### src/rtl/ps2_pkg.sv
// ---------------------------------------------------------------------------
// ps2_pkg
// Shared definitions for the device-side PS/2 transmitter:
//   - ps2_state_e : transmitter FSM states (IDLE, HIGH, LOW, GAP)
//   - FRAME_BITS, START_BIT, STOP_BIT, LAST_BIT : frame layout constants
//   - odd_parity() : parity bit sent after the eight data bits
//   - ps2_cnt_width() : width of the shared half-period / gap down-counter
// ---------------------------------------------------------------------------
package ps2_pkg;

    typedef enum logic [1:0] {
        IDLE = 2'd0,
        HIGH = 2'd1,
        LOW  = 2'd2,
        GAP  = 2'd3
    } ps2_state_e;

    localparam int         FRAME_BITS = 11;
    localparam logic       START_BIT  = 1'b0;
    localparam logic       STOP_BIT   = 1'b1;
    localparam logic [3:0] LAST_BIT   = 4'd10;

    // PS/2 parity makes the total count of ones in data + parity odd.
    function automatic logic odd_parity(input logic [7:0] data_byte);
        return ~(^data_byte);
    endfunction

    // One counter serves both phase lengths, so it is sized for the larger
    // reload value; it never needs fewer than one bit.
    function automatic int ps2_cnt_width(input int half_period, input int gap_cycles);
        int w_hp;
        int w_gap;
        int w_max;
        w_hp  = $clog2(half_period);
        w_gap = $clog2(gap_cycles);
        w_max = (w_hp > w_gap) ? w_hp : w_gap;
        return (w_max < 1) ? 1 : w_max;
    endfunction

endpackage

### src/rtl/ps2_device_tx_half_timer.sv
// ---------------------------------------------------------------------------
// ps2_half_timer
// Down-counter timing one PS/2 clock half-period or the inter-byte gap.
// Loading N-1 makes o_tick rise on the N-th cycle of the phase, so the FSM
// moves on at the edge that ends that cycle. The counter parks at zero and
// never wraps.
// Ports:
//   clk        in   system clock
//   n_reset    in   asynchronous active-low reset
//   i_load     in   load i_load_val this cycle (wins over counting)
//   i_load_val in   reload value (phase length - 1)
//   o_tick     out  count has reached zero
// ---------------------------------------------------------------------------
module ps2_half_timer #(
    parameter int CNT_W = 10
) (
    input  logic             clk,
    input  logic             n_reset,
    input  logic             i_load,
    input  logic [CNT_W-1:0] i_load_val,
    output logic             o_tick
);

    logic [CNT_W-1:0] r_cnt;

    // Phase counter: reload on request, otherwise count down and hold at zero.
    always_ff @(posedge clk or negedge n_reset) begin
        if (!n_reset) begin
            r_cnt <= {CNT_W{1'b0}};
        end else if (i_load) begin
            r_cnt <= i_load_val;
        end else if (r_cnt != {CNT_W{1'b0}}) begin
            r_cnt <= r_cnt - CNT_W'(1);
        end else begin
            r_cnt <= r_cnt;
        end
    end

    assign o_tick = (r_cnt == {CNT_W{1'b0}});

endmodule

### src/rtl/ps2_device_tx.sv
// ---------------------------------------------------------------------------
// ps2_device_tx
// Device-side PS/2 keyboard transmitter. Accepts scancode bytes with a
// valid/ready handshake and serialises each as an 11-bit frame (start 0,
// data LSB first, odd parity, stop 1). Every bit is a HIGH half-period
// followed by a LOW half-period of ps2_clk; ps2_data only changes on the
// first cycle of HIGH so the host sees it stable at the falling edge.
// After the stop bit the clock is released for one more half-period, then
// both lines stay high for GAP_CYCLES before the next byte is taken.
//
// Optional build macro: PS2_INHIBIT_EN
//   Synchronises ps2_clk_in; a low host clock defers new bytes in IDLE and
//   aborts a frame during the HIGH phase of bits 0..9, after which the
//   retained byte is resent automatically once the line is released.
//   Without the macro ps2_clk_in is ignored.
//
// Ports:
//   clk         in   system clock (25 MHz pixel clock)
//   n_reset     in   asynchronous active-low reset
//   tx_data     in   byte to send, held stable while tx_valid is high
//   tx_valid    in   tx_data is valid
//   tx_ready    out  byte accepted on this edge if tx_valid is high
//   ps2_clk_in  in   sensed PS/2 clock line (inhibit build only)
//   ps2_clk     out  driven PS/2 clock, idle high
//   ps2_data    out  driven PS/2 data, idle high
//   busy        out  frame or gap in progress
// ---------------------------------------------------------------------------
module ps2_device_tx
    import ps2_pkg::*;
#(
    parameter int HALF_PERIOD = 1000,
    parameter int GAP_CYCLES  = 2500
) (
    input  logic       clk,
    input  logic       n_reset,
    input  logic [7:0] tx_data,
    input  logic       tx_valid,
    output logic       tx_ready,
    input  logic       ps2_clk_in,
    output logic       ps2_clk,
    output logic       ps2_data,
    output logic       busy
);

    localparam int               CNT_W    = ps2_cnt_width(HALF_PERIOD, GAP_CYCLES);
    localparam logic [CNT_W-1:0] HP_LOAD  = CNT_W'(HALF_PERIOD - 1);
    localparam logic [CNT_W-1:0] GAP_LOAD = CNT_W'(GAP_CYCLES - 1);

    ps2_state_e       r_state;
    logic [3:0]       r_bit;
    logic [9:0]       r_shift;      // {stop, parity, data[7:0]} still to send
    logic [7:0]       r_byte;       // kept for retransmission after an abort
    logic             r_release;    // HIGH phase is the post-stop clock release
    logic             r_retx;       // resend r_byte when the gap ends
    logic             r_ps2_clk;
    logic             r_ps2_data;
    logic             r_tx_ready;
    logic             r_busy;

    ps2_state_e       w_state_nxt;
    logic [3:0]       w_bit_nxt;
    logic [9:0]       w_shift_nxt;
    logic [7:0]       w_byte_nxt;
    logic             w_release_nxt;
    logic             w_retx_nxt;
    logic             w_clk_nxt;
    logic             w_data_nxt;
    logic             w_ready_nxt;
    logic             w_busy_nxt;
    logic             w_load;
    logic [CNT_W-1:0] w_load_val;
    logic             w_tick;
    logic             w_line_ok;    // host is not holding the clock low

`ifdef PS2_INHIBIT_EN
    logic [1:0] r_sync;

    // Two-flop synchroniser for the host-driven clock line; idles released.
    always_ff @(posedge clk or negedge n_reset) begin
        if (!n_reset) begin
            r_sync <= 2'b11;
        end else begin
            r_sync <= {r_sync[0], ps2_clk_in};
        end
    end

    assign w_line_ok = r_sync[1];
`else
    logic w_unused_clk_in;
    assign w_unused_clk_in = ps2_clk_in;
    assign w_line_ok       = 1'b1;
`endif

    ps2_half_timer #(
        .CNT_W (CNT_W)
    ) u_timer (
        .clk        (clk),
        .n_reset    (n_reset),
        .i_load     (w_load),
        .i_load_val (w_load_val),
        .o_tick     (w_tick)
    );

    // Next-state, next-output and datapath update for the frame FSM.
    always_comb begin
        w_state_nxt   = r_state;
        w_bit_nxt     = r_bit;
        w_shift_nxt   = r_shift;
        w_byte_nxt    = r_byte;
        w_release_nxt = r_release;
        w_retx_nxt    = r_retx;
        w_clk_nxt     = r_ps2_clk;
        w_data_nxt    = r_ps2_data;
        w_load        = 1'b0;
        w_load_val    = HP_LOAD;

        case (r_state)
            IDLE: begin
                w_clk_nxt  = 1'b1;
                if (tx_valid && r_tx_ready) begin
                    w_state_nxt   = HIGH;
                    w_bit_nxt     = 4'd0;
                    w_byte_nxt    = tx_data;
                    w_shift_nxt   = {STOP_BIT, odd_parity(tx_data), tx_data};
                    w_release_nxt = 1'b0;
                    w_data_nxt    = START_BIT;
                    w_load        = 1'b1;
                    w_load_val    = HP_LOAD;
                end else begin
                    w_data_nxt    = 1'b1;
                end
            end

            HIGH: begin
                // Host inhibit before the stop bit: drop the frame, keep the byte.
                if (!w_line_ok && !r_release && (r_bit != LAST_BIT)) begin
                    w_state_nxt = GAP;
                    w_clk_nxt   = 1'b1;
                    w_data_nxt  = 1'b1;
                    w_retx_nxt  = 1'b1;
                    w_load      = 1'b1;
                    w_load_val  = GAP_LOAD;
                end else if (w_tick) begin
                    if (r_release) begin
                        w_state_nxt   = GAP;
                        w_release_nxt = 1'b0;
                        w_load        = 1'b1;
                        w_load_val    = GAP_LOAD;
                    end else begin
                        w_state_nxt   = LOW;
                        w_clk_nxt     = 1'b0;
                        w_load        = 1'b1;
                        w_load_val    = HP_LOAD;
                    end
                end else begin
                    w_state_nxt = HIGH;
                end
            end

            LOW: begin
                if (w_tick) begin
                    w_state_nxt = HIGH;
                    w_clk_nxt   = 1'b1;
                    w_load      = 1'b1;
                    w_load_val  = HP_LOAD;
                    if (r_bit == LAST_BIT) begin
                        w_release_nxt = 1'b1;
                        w_data_nxt    = 1'b1;
                    end else begin
                        w_bit_nxt     = r_bit + 4'd1;
                        w_data_nxt    = r_shift[0];
                        w_shift_nxt   = {1'b1, r_shift[9:1]};
                    end
                end else begin
                    w_state_nxt = LOW;
                end
            end

            GAP: begin
                // The gap only starts counting once the host lets go of the clock.
                if (!w_line_ok) begin
                    w_load     = 1'b1;
                    w_load_val = GAP_LOAD;
                end else if (w_tick) begin
                    if (r_retx) begin
                        w_state_nxt   = HIGH;
                        w_retx_nxt    = 1'b0;
                        w_bit_nxt     = 4'd0;
                        w_shift_nxt   = {STOP_BIT, odd_parity(r_byte), r_byte};
                        w_release_nxt = 1'b0;
                        w_clk_nxt     = 1'b1;
                        w_data_nxt    = START_BIT;
                        w_load        = 1'b1;
                        w_load_val    = HP_LOAD;
                    end else begin
                        w_state_nxt   = IDLE;
                    end
                end else begin
                    w_state_nxt = GAP;
                end
            end

            default: begin
                w_state_nxt = IDLE;
                w_clk_nxt   = 1'b1;
                w_data_nxt  = 1'b1;
            end
        endcase

        // Ready/busy follow from staying in IDLE, so ready drops on the accept
        // edge and rises one cycle after the FSM returns to IDLE.
        w_ready_nxt = (r_state == IDLE) && (w_state_nxt == IDLE) && w_line_ok;
        w_busy_nxt  = !((r_state == IDLE) && (w_state_nxt == IDLE));
    end

    // FSM state, frame datapath and registered line/handshake outputs.
    always_ff @(posedge clk or negedge n_reset) begin
        if (!n_reset) begin
            r_state    <= IDLE;
            r_bit      <= 4'd0;
            r_shift    <= 10'd0;
            r_byte     <= 8'd0;
            r_release  <= 1'b0;
            r_retx     <= 1'b0;
            r_ps2_clk  <= 1'b1;
            r_ps2_data <= 1'b1;
            r_tx_ready <= 1'b0;
            r_busy     <= 1'b0;
        end else begin
            r_state    <= w_state_nxt;
            r_bit      <= w_bit_nxt;
            r_shift    <= w_shift_nxt;
            r_byte     <= w_byte_nxt;
            r_release  <= w_release_nxt;
            r_retx     <= w_retx_nxt;
            r_ps2_clk  <= w_clk_nxt;
            r_ps2_data <= w_data_nxt;
            r_tx_ready <= w_ready_nxt;
            r_busy     <= w_busy_nxt;
        end
    end

    assign tx_ready = r_tx_ready;
    assign ps2_clk  = r_ps2_clk;
    assign ps2_data = r_ps2_data;
    assign busy     = r_busy;

endmodule

### config.mk
export PLATFORM = ihp-sg13g2
export DESIGN_NAME = ps2_device_tx
export DESIGN_NICKNAME = d
export VERILOG_FILES = /design/src/rtl/ps2_pkg.sv /design/src/rtl/ps2_device_tx_half_timer.sv /design/src/rtl/ps2_device_tx.sv
export SDC_FILE = /design/constraint.sdc
export NUM_CORES = 1
export LEC_CHECK = 0
export BUFFER_PORTS_ARGS = -buffer_cell sg13g2_buf_2
export CAP_MARGIN = 10
export CORE_UTILIZATION = 53
export DETAILED_ROUTE_END_ITERATION = 16
export HOLD_SLACK_MARGIN = 0.1
export PLACE_DENSITY_LB_ADDON = 0.08
export SYNTH_ARGS = -nofsm -noshare
export SYNTH_HDL_FRONTEND = slang
export SYNTH_HIERARCHICAL = 1
export SYNTH_SLANG_ARGS = --single-unit
### constraint.sdc
create_clock -name clk -period 1.55 [get_ports clk]
set_input_delay 0.465 -clock clk [delete_from_list [all_inputs] [get_ports clk]]
set_output_delay 0.465 -clock clk [all_outputs]
set_load 0.005 [all_outputs]
==> flow_metrics.py, run 1 <==
metrics = {
    "power": {
        "peakVddDrop_mv": 4.46,
        "p_per_area_nw_per_um2": 433,
        "p_leak_nw": 153,
    },
    "final_layout": {
        "multi_input_area_um2": 1420,
        "fin_nets": 246,
        "diodes": 0,
        "drive_above_1_share_pct": 17.2,
        "final_cell_mix": "dfrbpq_1 (30), o21ai_1 (22), buf_2 (21)",
        "syn2layout_area_growth_pct": 14.4,
        "seq_area_um2": 1620,
        "num-fill-cells": 305,
        "mostFrequentLayoutCell": "dfrbpq_1",
    },
    "floorplanning": {
        "nWellTaps": 0,
        "io_pins": 16,
        "die_h_um": 113,
        "num_rows": 20,
        "initial_utilization_pct": 55.0,
        "die_w_um": 113,
        "die-area_um2": 12700,
        "design.core.area_um2": 5840,
    },
    "clock_network": {
        "clkTransAtPathRegs_ps": 40,
        "cts_max_path_buffers": 2,
        "root_buffer": "buf_4",
        "cts_sinks": 33,
        "cts_buffers": 9,
        "htree_num_levels": 3,
        "cts_tree": "built",
        "clk_latency_ps": 220,
    },
    "logic_synthesis": {
        "synthCells": 186,
        "synth_area_um2": 3210,
        "ys_seq_area_share_pct": 50.3,
        "ys_warn_count": 4,
        "avgSynthCellArea_um2": 17.3,
        "ys_seq_elements": 33,
        "ys_types": 30,
    },
    "routing": {
        "routedLengthmetal2_mm": 2.88,
        "routedWlPerCell_um": 20.7,
        "route.detailed.drc": 0,
        "routed-wl-metal4_um": 95,
        "dr.pass1.iters": 4,
        "dr_wl_metal3_mm": 1.97,
        "routed.top_layer": "Metal4",
        "post_drt_via_cell_ratio": 5.83,
        "via_count": 1393,
        "drtIter0Drc": 70,
        "drtAntennaViolNets": 0,
        "wl_mm": 4.94,
    },
    "critical_path": {
        "crit_path_end_kind": "flip-flop",
        "slowest_delay_ps": 270,
        "crit_chain": "or4_2 > nor4_2 > nand3b_1 > o21ai_1 > o21ai_1 > buf_4 > buf_2 > or3_1 > a21oi_1",
        "crit_fanout": 5,
        "path_common_cell": "o21ai_1",
        "cp-start-kind": "flip-flop",
        "cp_slowest_cell": "or4_2",
        "ff2ff_setup_slack_ps": 80,
        "cp.arrival_ps": 1570,
        "critPathRequiredTime_ps": 1640,
        "cp_top_family": "simple AND/OR/NAND/NOR gates",
        "crit_type": "flip-flop to flip-flop",
        "path_buf_inv": 2,
    },
    "timing": {
        "final_hold_viol_count": 0,
        "setup_violations": 0,
        "slew_violations": 0,
        "fin_skew_ps": 4.42,
        "worst_slew_pin_slew_ps": 365,
        "post-route-min-period_ps": 1470,
        "drv_fanout": 0,
        "holdWs_ps": 289,
        "max_freq_ghz": 0.680,
        "layout_setup_ws_ps": 79.7,
        "period_share_pct": 94.9,
        "maxSlewHeadroom_pct": 85.5,
    },
    "flow_run": {
        "maxCapViolCount": 0,
    },
    "placed_design": {
        "routabilityCongestion": 0.474,
        "hpwl_mm": 3.64,
        "place_ws_ps": 10.8,
        "portBuffers": 14,
    },
    "global_routing": {
        "grt_pass1_vias": 1348,
        "grt_max_degree": 9,
        "antenna_found_initial": 0,
        "groute.usage.overall_pct": 5.91,
        "overflow": 0,
        "grt_pass1_wl_mm": 8.13,
    },
    "outcome": {
        "outcome": "complete, no violations",
    },
    "hold_path": {
        "hold_path.class": "flip-flop to flip-flop",
    },
}
[power by group]
part | internal (mW) | switching, mW | total, mW
registers | 1.11 | 0 | 1.11
clock network | 0.226 | 0.211 | 0.437
logic | 0.0191 | 0.0252 | 0.0443
[registers in the layout (all words and copies together), names as in the netlist]
signal	cells
ps2_clk	1
busy	1
r_state	2
u_timer/r_cnt	12
r_release	1
ps2_data	1
r_shift	10
tx_ready	1
r_bit	4
[routing by layer]
metal | global-route usage, % | up-vias
Metal5 | 0 | -
Metal4 | 0 | 0
Metal2 | 16.6 | 606
Metal1 | - | 754
Metal3 | 8.14 | 33
[cells in the mapped netlist]
cell type  count  area, um2
nand3_1        3       27.2
nand2b_1       1       9.07
and2_1         1       9.07
mux2_1        11        200
nor2_2         1       10.9
nand3b_1       3       38.1
o21ai_1       22        200
tielo          1       7.26
tiehi          1       7.26
buf_1          4       29.0
nor4_2         1       21.8
a21oi_1       14        127
dfrbpq_1      33       1620
or4_1          1       14.5
a21o_1         9        114
buf_4          2       29.0
or2_2          1       10.9
xor2_1         3       43.5
nor2_1         9       65.3
buf_8          2       47.2
inv_1         11       59.9
or3_1          2       25.4
nand2_1       14        102
or2_1          4       36.3
xnor2_1       10        145
a221oi_1       1       14.5
nor3_1        11       99.8
nor2b_1        7       63.5
nor4_1         2       21.8
or4_2          1       16.3
[logic make-up after synthesis]
group,count (synthesis),synth area share (%)
simple gates,62,17.8
mux,11,6.21
flops,33,50.3
other cells,2,0.452
xor+xnor,13,5.88
compound gates,46,14.2
buf+inv,19,5.14
[area by class of cell]
class	instances	area share, %
clock buffers	9	3.56
flip-flops and latches	33	44.2
clock inverters	7	1.04
tie cells	8	1.58
repair buffers	39	9.34
multi-input cells	132	38.7
inverters	11	1.63
[through the flow]
step / setup TNS (ps) / total power [mW] / std cells / util, % / cell area [um2]
2_1_floorplan: 0 / 1.14 / 192 / - / 3260
3_3_place_gp: 0 / 1.16 / 216 / 58.6 / 3420
3_5_place_dp: 0 / 1.17 / 216 / 58.6 / 3420
4_1_cts: 0 / 1.60 / 234 / 61.9 / 3610
5_1_grt: -10.8 / 1.64 / 239 / 62.9 / 3670
6_report: 0 / 1.59 / 239 / 62.9 / 3670
[worst paths after layout]
path	startpoint	to	cells past startpoint
hold / removal	r_shift[9]$_DFFE_PN0P_	r_shift[9]$_DFFE_PN0P_	1
setup / recovery	u_timer/r_cnt[2]$_DFFE_PN0P_	r_bit[3]$_DFFE_PN0P_	9
min in group asynchronous	n_reset	r_state[1]$_DFF_PN0_	1
max in group asynchronous	n_reset	r_bit[2]$_DFFE_PN0P_	3
setup reg to reg	u_timer/r_cnt[2]$_DFFE_PN0P_	r_bit[3]$_DFFE_PN0P_	9
hold reg to reg	r_shift[9]$_DFFE_PN0P_	r_shift[9]$_DFFE_PN0P_	1
[worst register-to-register path: cells and delay by family (launching register included)]
| family | cells | stage delay, ps |
|---|---|---|
| buffers and inverters | 2 | 180 |
| and+or+nand+nor | 4 | 760 |
| AOI/OAI and AO/OA | 3 | 210 |
| DFF | 1 | 190 |
[timing repair]
action,in CTS,in global routing
hold buffers,0,0
endpoints found under the setup margin,3,16
gates resized for setup,0,8
setup buffers,2,5
pin swaps,0,4
No activity file was read; power rests on OpenSTA's default activity.
==> run 2, diff against run 1 <==
- CORE_UTILIZATION: 53 -> 30
==> run 2 against run 1 <==
  * Sequential share of layout area decreased by 0.70 points
  * First-iteration DRC count is 8.6% higher
  * Register-to-register slack better by 20 ps
  * Non-clock buffer count up 8
  * Global-route usage fell by 1.9 points
  * Combinational power about the same
  * Cell area up 1.4%
  * Cell count rose by 3.3%
  * Fmax is 1.6% higher
  * Total power rose by 0.82%
  * Sequential power hardly changed
  * Critical path type unchanged
  * Critical endpoint is now r_shift[5]$_DFFE_PN0P_
  * Largest power group unchanged
==> flow_metrics.py, run 2 (same netlist as run 1, synthesis figures left out) <==
metrics = {
    "critical_path": {
        "critPathRequiredTime_ps": 1640,
        "cp.arrival_ps": 1540,
        "crit_type": "flip-flop to flip-flop",
        "cp-start-kind": "flip-flop",
        "rr_worst_depth": 9,
        "crit_path_end_kind": "flip-flop",
        "crit_fanout": 8,
        "ff2ff_setup_slack_ps": 100,
        "reg2reg_to": "r_shift[5]$_DFFE_PN0P_",
        "reg2reg_from": "u_timer/r_cnt[2]$_DFFE_PN0P_",
    },
    "timing": {
        "slew_violations": 0,
        "period_share_pct": 93.4,
        "max_freq_ghz": 0.691,
        "worst_slew_pin_slew_ps": 328,
        "final_hold_viol_count": 0,
        "grt_setup_unrepaired": "false",
        "post-route-min-period_ps": 1450,
        "maxSlewHeadroom_pct": 86.9,
        "drv_fanout": 0,
        "holdWs_ps": 298,
        "setup_violations": 0,
        "fin_skew_ps": 5.69,
        "fin_setup_tns_ps": 0,
    },
    "power": {
        "seqPwrFrac_pct": 69.1,
        "peakVddDrop_mv": 2.52,
        "p_leak_nw": 438,
        "comb_power_share_pct": 2.7,
        "clockPowerShare_pct": 28.1,
        "p_per_area_nw_per_um2": 431,
        "swShare_pct": 15.5,
        "p_int_mw": 1.35,
        "p_sw_uw": 249,
    },
    "hold_path": {
        "hold_path.class": "flip-flop to flip-flop",
        "hp-start": "r_shift[9]$_DFFE_PN0P_",
        "holdPathEnd": "r_shift[9]$_DFFE_PN0P_",
        "whs_path_depth": 1,
    },
    "final_layout": {
        "mostFrequentLayoutCell": "dfrbpq_1",
        "top_register": "u_timer/r_cnt",
        "final_cells": 247,
        "top_regs": "u_timer/r_cnt x12, r_shift x10, r_bit x4",
        "largest_reg_flops": 12,
        "final_area_um2": 3720,
        "diodes": 0,
        "fin_nets": 254,
        "syn2layout_area_growth_pct": 15.9,
        "drive_above_1_share_pct": 15.0,
        "final_cell_mix": "dfrbpq_1 (32), buf_1 (24), o21ai_1 (22)",
    },
    "routing": {
        "drtIter0Drc": 76,
        "drtAntennaViolNets": 0,
        "via_count": 1429,
        "dr.pass1.iters": 4,
        "routedWlPerCell_um": 21.5,
        "route.detailed.drc": 0,
        "wl_mm": 5.31,
        "post_drt_via_cell_ratio": 5.79,
    },
    "floorplanning": {
        "num_rows": 27,
        "io_pins": 16,
        "design.core.area_um2": 10500,
        "initial_utilization_pct": 30.5,
        "nWellTaps": 0,
        "die-area_um2": 19200,
        "die_h_um": 138,
        "die_w_um": 138,
    },
    "global_routing": {
        "grt_pass1_wl_mm": 8.63,
        "overflow": 0,
        "grt_max_degree": 9,
        "grt_pass1_vias": 1489,
        "antenna_found_initial": 0,
        "groute.usage.overall_pct": 4.04,
    },
    "flow_run": {
        "maxCapViolCount": 0,
    },
    "clock_network": {
        "clk_latency_ps": 230,
        "clkTransAtPathRegs_ps": 40,
        "cts_sinks": 33,
        "cts_buffers": 9,
        "htree_num_levels": 3,
        "cts_tree": "built",
        "cts_max_path_buffers": 2,
        "holdBufCountCts": 0,
        "root_buffer": "buf_4",
    },
    "placed_design": {
        "dp.cells": 225,
        "routabilityCongestion": 0.474,
        "portBuffers": 14,
        "placed_area_um2": 3510,
        "hpwl_mm": 4.05,
    },
    "outcome": {
        "outcome": "complete, no violations",
    },
}
==> run 2: cell types whose count changed in the layout (fill, tap and decap cells not counted) <==
cell | before | now
buf_1 | 15 | 24
a21oi_1 | 13 | 14
a21oi_2 | 1 | 0
buf_4 | 12 | 10
dfrbpq_1 | 30 | 32
buf_8 | 0 | 1
dfrbpq_2 | 3 | 1
==> run 2: final cells by class <==
class                   instances  area [um2]
fillers                       694        6810
flip-flops and latches         33        1620
clock inverters                 7        38.1
repair buffers                 47         403
inverters                      11        59.9
clock buffers                   9         131
tie cells                       8        58.1
multi-input cells             132        1420
==> run 2: worst max path at each step <==
stage / startpoint / to / slack, ps / cells after the start
floorplan: u_timer/r_cnt[0]$_DFFE_PN0P_ / u_timer/r_cnt[0]$_DFFE_PN0P_ / 20 / 6
global placement: u_timer/r_cnt[6]$_DFFE_PN0P_ / u_timer/r_cnt[3]$_DFFE_PN0P_ / 110 / 8
detailed placement: u_timer/r_cnt[6]$_DFFE_PN0P_ / u_timer/r_cnt[2]$_DFFE_PN0P_ / 80 / 9
CTS: u_timer/r_cnt[6]$_DFFE_PN0P_ / u_timer/r_cnt[2]$_DFFE_PN0P_ / 70 / 9
global route: u_timer/r_cnt[2]$_DFFE_PN0P_ / u_timer/r_cnt[2]$_DFFE_PN0P_ / 4 / 9
finish: u_timer/r_cnt[2]$_DFFE_PN0P_ / r_shift[5]$_DFFE_PN0P_ / 100 / 9
==> run 2: per-stage QoR <==
| stage | power (mW) | setup slack, ps | util [%] |
|---|---|---|---|
| floorplan | 1.14 | 22.4 | - |
| global placement | 1.17 | 113 | 33.3 |
| detailed placement | 1.17 | 83.8 | 33.3 |
| CTS | 1.62 | 72.2 | 34.9 |
| global route | 1.67 | 3.54 | 35.3 |
| finish | 1.60 | 103 | 35.3 |
==> run 2: routing by layer <==
metal,track usage (%),wire length (um)
Metal5,0,0
Metal4,0,83
Metal3,6.39,2390
Metal2,10.2,2840
==> run 2: timing repair <==
item,in CTS,in global routing
endpoints found under the setup margin,0,15
gates resized for setup,0,2
setup buffers,0,6
==> run 2: power groups by stage <==
stage / clock (mW) / combinational [mW] / sequential, mW
after floorplan: 0 / 0.0162 / 1.12
after global placement: 0 / 0.0437 / 1.12
after detailed placement: 0 / 0.0448 / 1.12
after CTS: 0.471 / 0.0450 / 1.11
after global routing: 0.512 / 0.0492 / 1.11
final: 0.452 / 0.0441 / 1.11
==> run 2: worst max-delay path, cell delays in order (launching register included) <==
cell and delay [ps]:
dfrbpq_2 200, or4_2 260, nor4_2 190, nand3b_1 120, o21ai_1 70, o21ai_1 110
buf_2 120, buf_4 90, nor2b_1 80, o21ai_1 90
==> run 3, diff against run 2 <==
- SYNTH_HIERARCHICAL: 1 -> default
==> run 3 against run 2 <==
  * Non-clock buffer count shrank 13
  * Area after synthesis shrank 2.3%
  * Combinational power shrank 5.9%
  * First-iteration DRC count shrank 25%
  * Clock skew shrank 0.70 ps
  * Critical path depth shrank 3
  * Die area shrank 1.7%
  * Count of clock-buffer cells in the layout is the same
  * Cell count shrank 8.9%
  * Global-route usage grew 0.20 points
==> flow_metrics.py, run 3 <==
metrics = {
    "logic_synthesis": {
        "ys_seq_area_share_pct": 51.5,
        "synth.most_common_cell": "dfrbpq_1",
        "synthFlopType": "dfrbpq_1",
        "synth_area_um2": 3140,
        "ys_seq_elements": 33,
        "yosys.area.top_type": "dfrbpq_1",
        "syn-num-nets": 193,
        "ys_warn_count": 1,
        "synth_area_leaders": "dfrbpq_1 (52%), o21ai_1 (6.4%), xnor2_1 (4.2%)",
        "synth_top_area_share_pct": 51.5,
        "ys_types": 30,
        "synth_commonest_cells": "dfrbpq_1 (33), o21ai_1 (22), inv_1 (15), a22oi_1 (10), nand3_1 (10)",
        "synthCells": 181,
        "avgSynthCellArea_um2": 17.3,
    },
    "routing": {
        "wl_mm": 5.28,
        "via_count": 1360,
        "routedLengthmetal2_mm": 3.00,
        "dr.pass1.iters": 4,
        "drtIter0Drc": 57,
        "dr_wl_metal3_mm": 2.19,
        "routed-wl-metal4_um": 98,
        "routedWlPerCell_um": 23.5,
        "route.detailed.drc": 0,
        "post_drt_via_cell_ratio": 6.04,
        "drtAntennaViolNets": 0,
    },
    "global_routing": {
        "grt_pass1_vias": 1419,
        "groute.usage.overall_pct": 4.23,
        "antenna_found_initial": 0,
        "grt_max_degree": 9,
        "overflow": 0,
        "grt_pass1_wl_mm": 8.63,
    },
    "floorplanning": {
        "die-area_um2": 18800,
        "num_rows": 26,
        "nWellTaps": 0,
        "io_pins": 16,
        "initial_utilization_pct": 31.4,
        "design.core.area_um2": 10000,
        "die_w_um": 137,
        "die_h_um": 137,
    },
    "critical_path": {
        "crit_type": "flip-flop to flip-flop",
        "cp.arrival_ps": 1380,
        "ff2ff_setup_slack_ps": 270,
        "crit_path_end_kind": "flip-flop",
        "slowest_delay_ps": 290,
        "critPathRequiredTime_ps": 1650,
        "reg2reg_to": "r_shift[3]$_DFFE_PN0P_",
        "reg2reg_from": "u_timer.r_cnt[8]$_DFFE_PN0P_",
        "cp_slowest_cell": "and4_1",
        "crit_fanout": 8,
        "cp-start-kind": "flip-flop",
        "crit_chain": "nor4_2 > and4_1 > and2_2 > buf_1 > a22oi_1 > o21ai_1",
        "rr_worst_depth": 6,
    },
    "placed_design": {
        "hpwl_mm": 4.07,
        "portBuffers": 14,
        "routabilityCongestion": 0.471,
        "place_ws_ps": 230,
        "placed_area_um2": 3280,
    },
    "timing": {
        "drv_fanout": 0,
        "setup_violations": 0,
        "max_freq_ghz": 0.780,
        "maxSlewHeadroom_pct": 91.2,
        "grt_setup_unrepaired": "false",
        "slew_violations": 0,
        "post-route-min-period_ps": 1280,
        "layout_setup_ws_ps": 268,
        "fin_skew_ps": 5.00,
        "fin_setup_tns_ps": 0,
        "final_hold_viol_count": 0,
        "worst_slew_pin_slew_ps": 222,
        "period_share_pct": 82.7,
        "holdWs_ps": 292,
    },
    "final_layout": {
        "final_cell_mix": "dfrbpq_1 (33), inv_1 (22), o21ai_1 (22)",
        "top_register": "u_timer.r_cnt",
        "drive_above_1_share_pct": 15.6,
        "syn2layout_area_growth_pct": 10.0,
        "top_regs": "u_timer.r_cnt x12, r_shift x10, r_bit x4",
        "mostFrequentLayoutCell": "dfrbpq_1",
        "largest_reg_flops": 12,
        "num-fill-cells": 664,
        "fin_nets": 232,
        "final_area_um2": 3450,
        "diodes": 0,
    },
    "clock_network": {
        "root_buffer": "buf_4",
        "postCtsSetupBuffers": 0,
        "htree_num_levels": 3,
        "holdBufCountCts": 0,
        "clkTransAtPathRegs_ps": 40,
        "cts_max_path_buffers": 2,
        "clk_latency_ps": 230,
        "cts_buffers": 9,
        "cts_sinks": 33,
        "cts_tree": "built",
        "post_cts_resized": 0,
    },
    "power": {
        "p_sw_uw": 243,
        "p_int_mw": 1.31,
        "p_per_area_nw_per_um2": 450,
        "clockPowerShare_pct": 28.8,
        "p_leak_nw": 422,
        "swShare_pct": 15.6,
        "seqPwrFrac_pct": 68.5,
        "comb_power_share_pct": 2.7,
        "power_mw": 1.55,
        "peakVddDrop_mv": 2.14,
    },
    "hold_path": {
        "whs_path_depth": 1,
        "hp-start": "r_shift[9]$_DFFE_PN0P_",
        "hold_path.class": "flip-flop to flip-flop",
        "holdPathEnd": "r_shift[9]$_DFFE_PN0P_",
    },
    "outcome": {
        "outcome": "complete, no violations",
    },
    "flow_run": {
        "maxCapViolCount": 0,
    },
}
-- run 3: kinds of logic after synthesis --
| logic type | Yosys count | share of synthesized area (%) |
|---|---|---|
| buf+inv | 21 | 6.82 |
| mux | 3 | 1.73 |
| flops | 33 | 51.5 |
| xor+xnor | 13 | 6.01 |
| simple gates | 68 | 20.7 |
| compound gates | 43 | 13.2 |
-- run 3: worst max-delay path: cells and delay by family, from the launching register on --
family / cells / cell delay (ps)
flip-flops: 1 / 210
AND/OR/NAND/NOR: 3 / 630
buffers and inverters: 1 / 150
AO/OA/AOI/OAI: 2 / 150
-- run 3: per-stage QoR --
step           util [%]  cells
4_1_cts            34.5    225
6_report           34.5    225
3_3_place_gp       32.8    209
2_1_floorplan         -    181
5_1_grt            34.5    225
3_5_place_dp       32.8    209
-- run 3: how the worst max path moves through the flow --
stage                                            start                       endpoint  slack, ps  cells after the start
final                     u_timer.r_cnt[8]$_DFFE_PN0P_         r_shift[3]$_DFFE_PN0P_        270                      6
after global routing      u_timer.r_cnt[8]$_DFFE_PN0P_         r_shift[3]$_DFFE_PN0P_        130                      6
after CTS                 u_timer.r_cnt[8]$_DFFE_PN0P_         r_shift[3]$_DFFE_PN0P_        240                      6
after detailed placement                      tx_valid  u_timer.r_cnt[11]$_DFFE_PN0P_        230                      5
after global placement                        tx_valid  u_timer.r_cnt[11]$_DFFE_PN0P_        220                      5
after floorplan           u_timer.r_cnt[0]$_DFFE_PN0P_           r_bit[1]$_DFFE_PN0P_        390                      7
-- run 3: area by class of cell --
class	count	area [um2]	share of cell area, %
Clock inverter	7	38.1	1.10
Timing Repair Buffer	34	278	8.04
Inverter	15	81.6	2.36
Clock buffer	9	131	3.78
Sequential cell	33	1620	46.8
Multi-Input combinational cell	127	1310	37.9
-- run 3: power by group through the flow --
stage          registers (mW)  clock network [mW]  logic (mW)
2_1_floorplan            1.08                   0      0.0151
3_3_place_gp             1.08                   0      0.0415
3_5_place_dp             1.08                   0      0.0426
4_1_cts                  1.06               0.465      0.0426
5_1_grt                  1.06               0.499      0.0459
6_report                 1.06               0.447      0.0415
-- run 3: layer usage --
metal	global-route usage, %	part of all wire, %	up-vias
Metal5	0	0	-
Metal4	0	1.9	0
Metal2	11.5	57	607
Metal1	-	-	731
Metal3	6.15	41	22
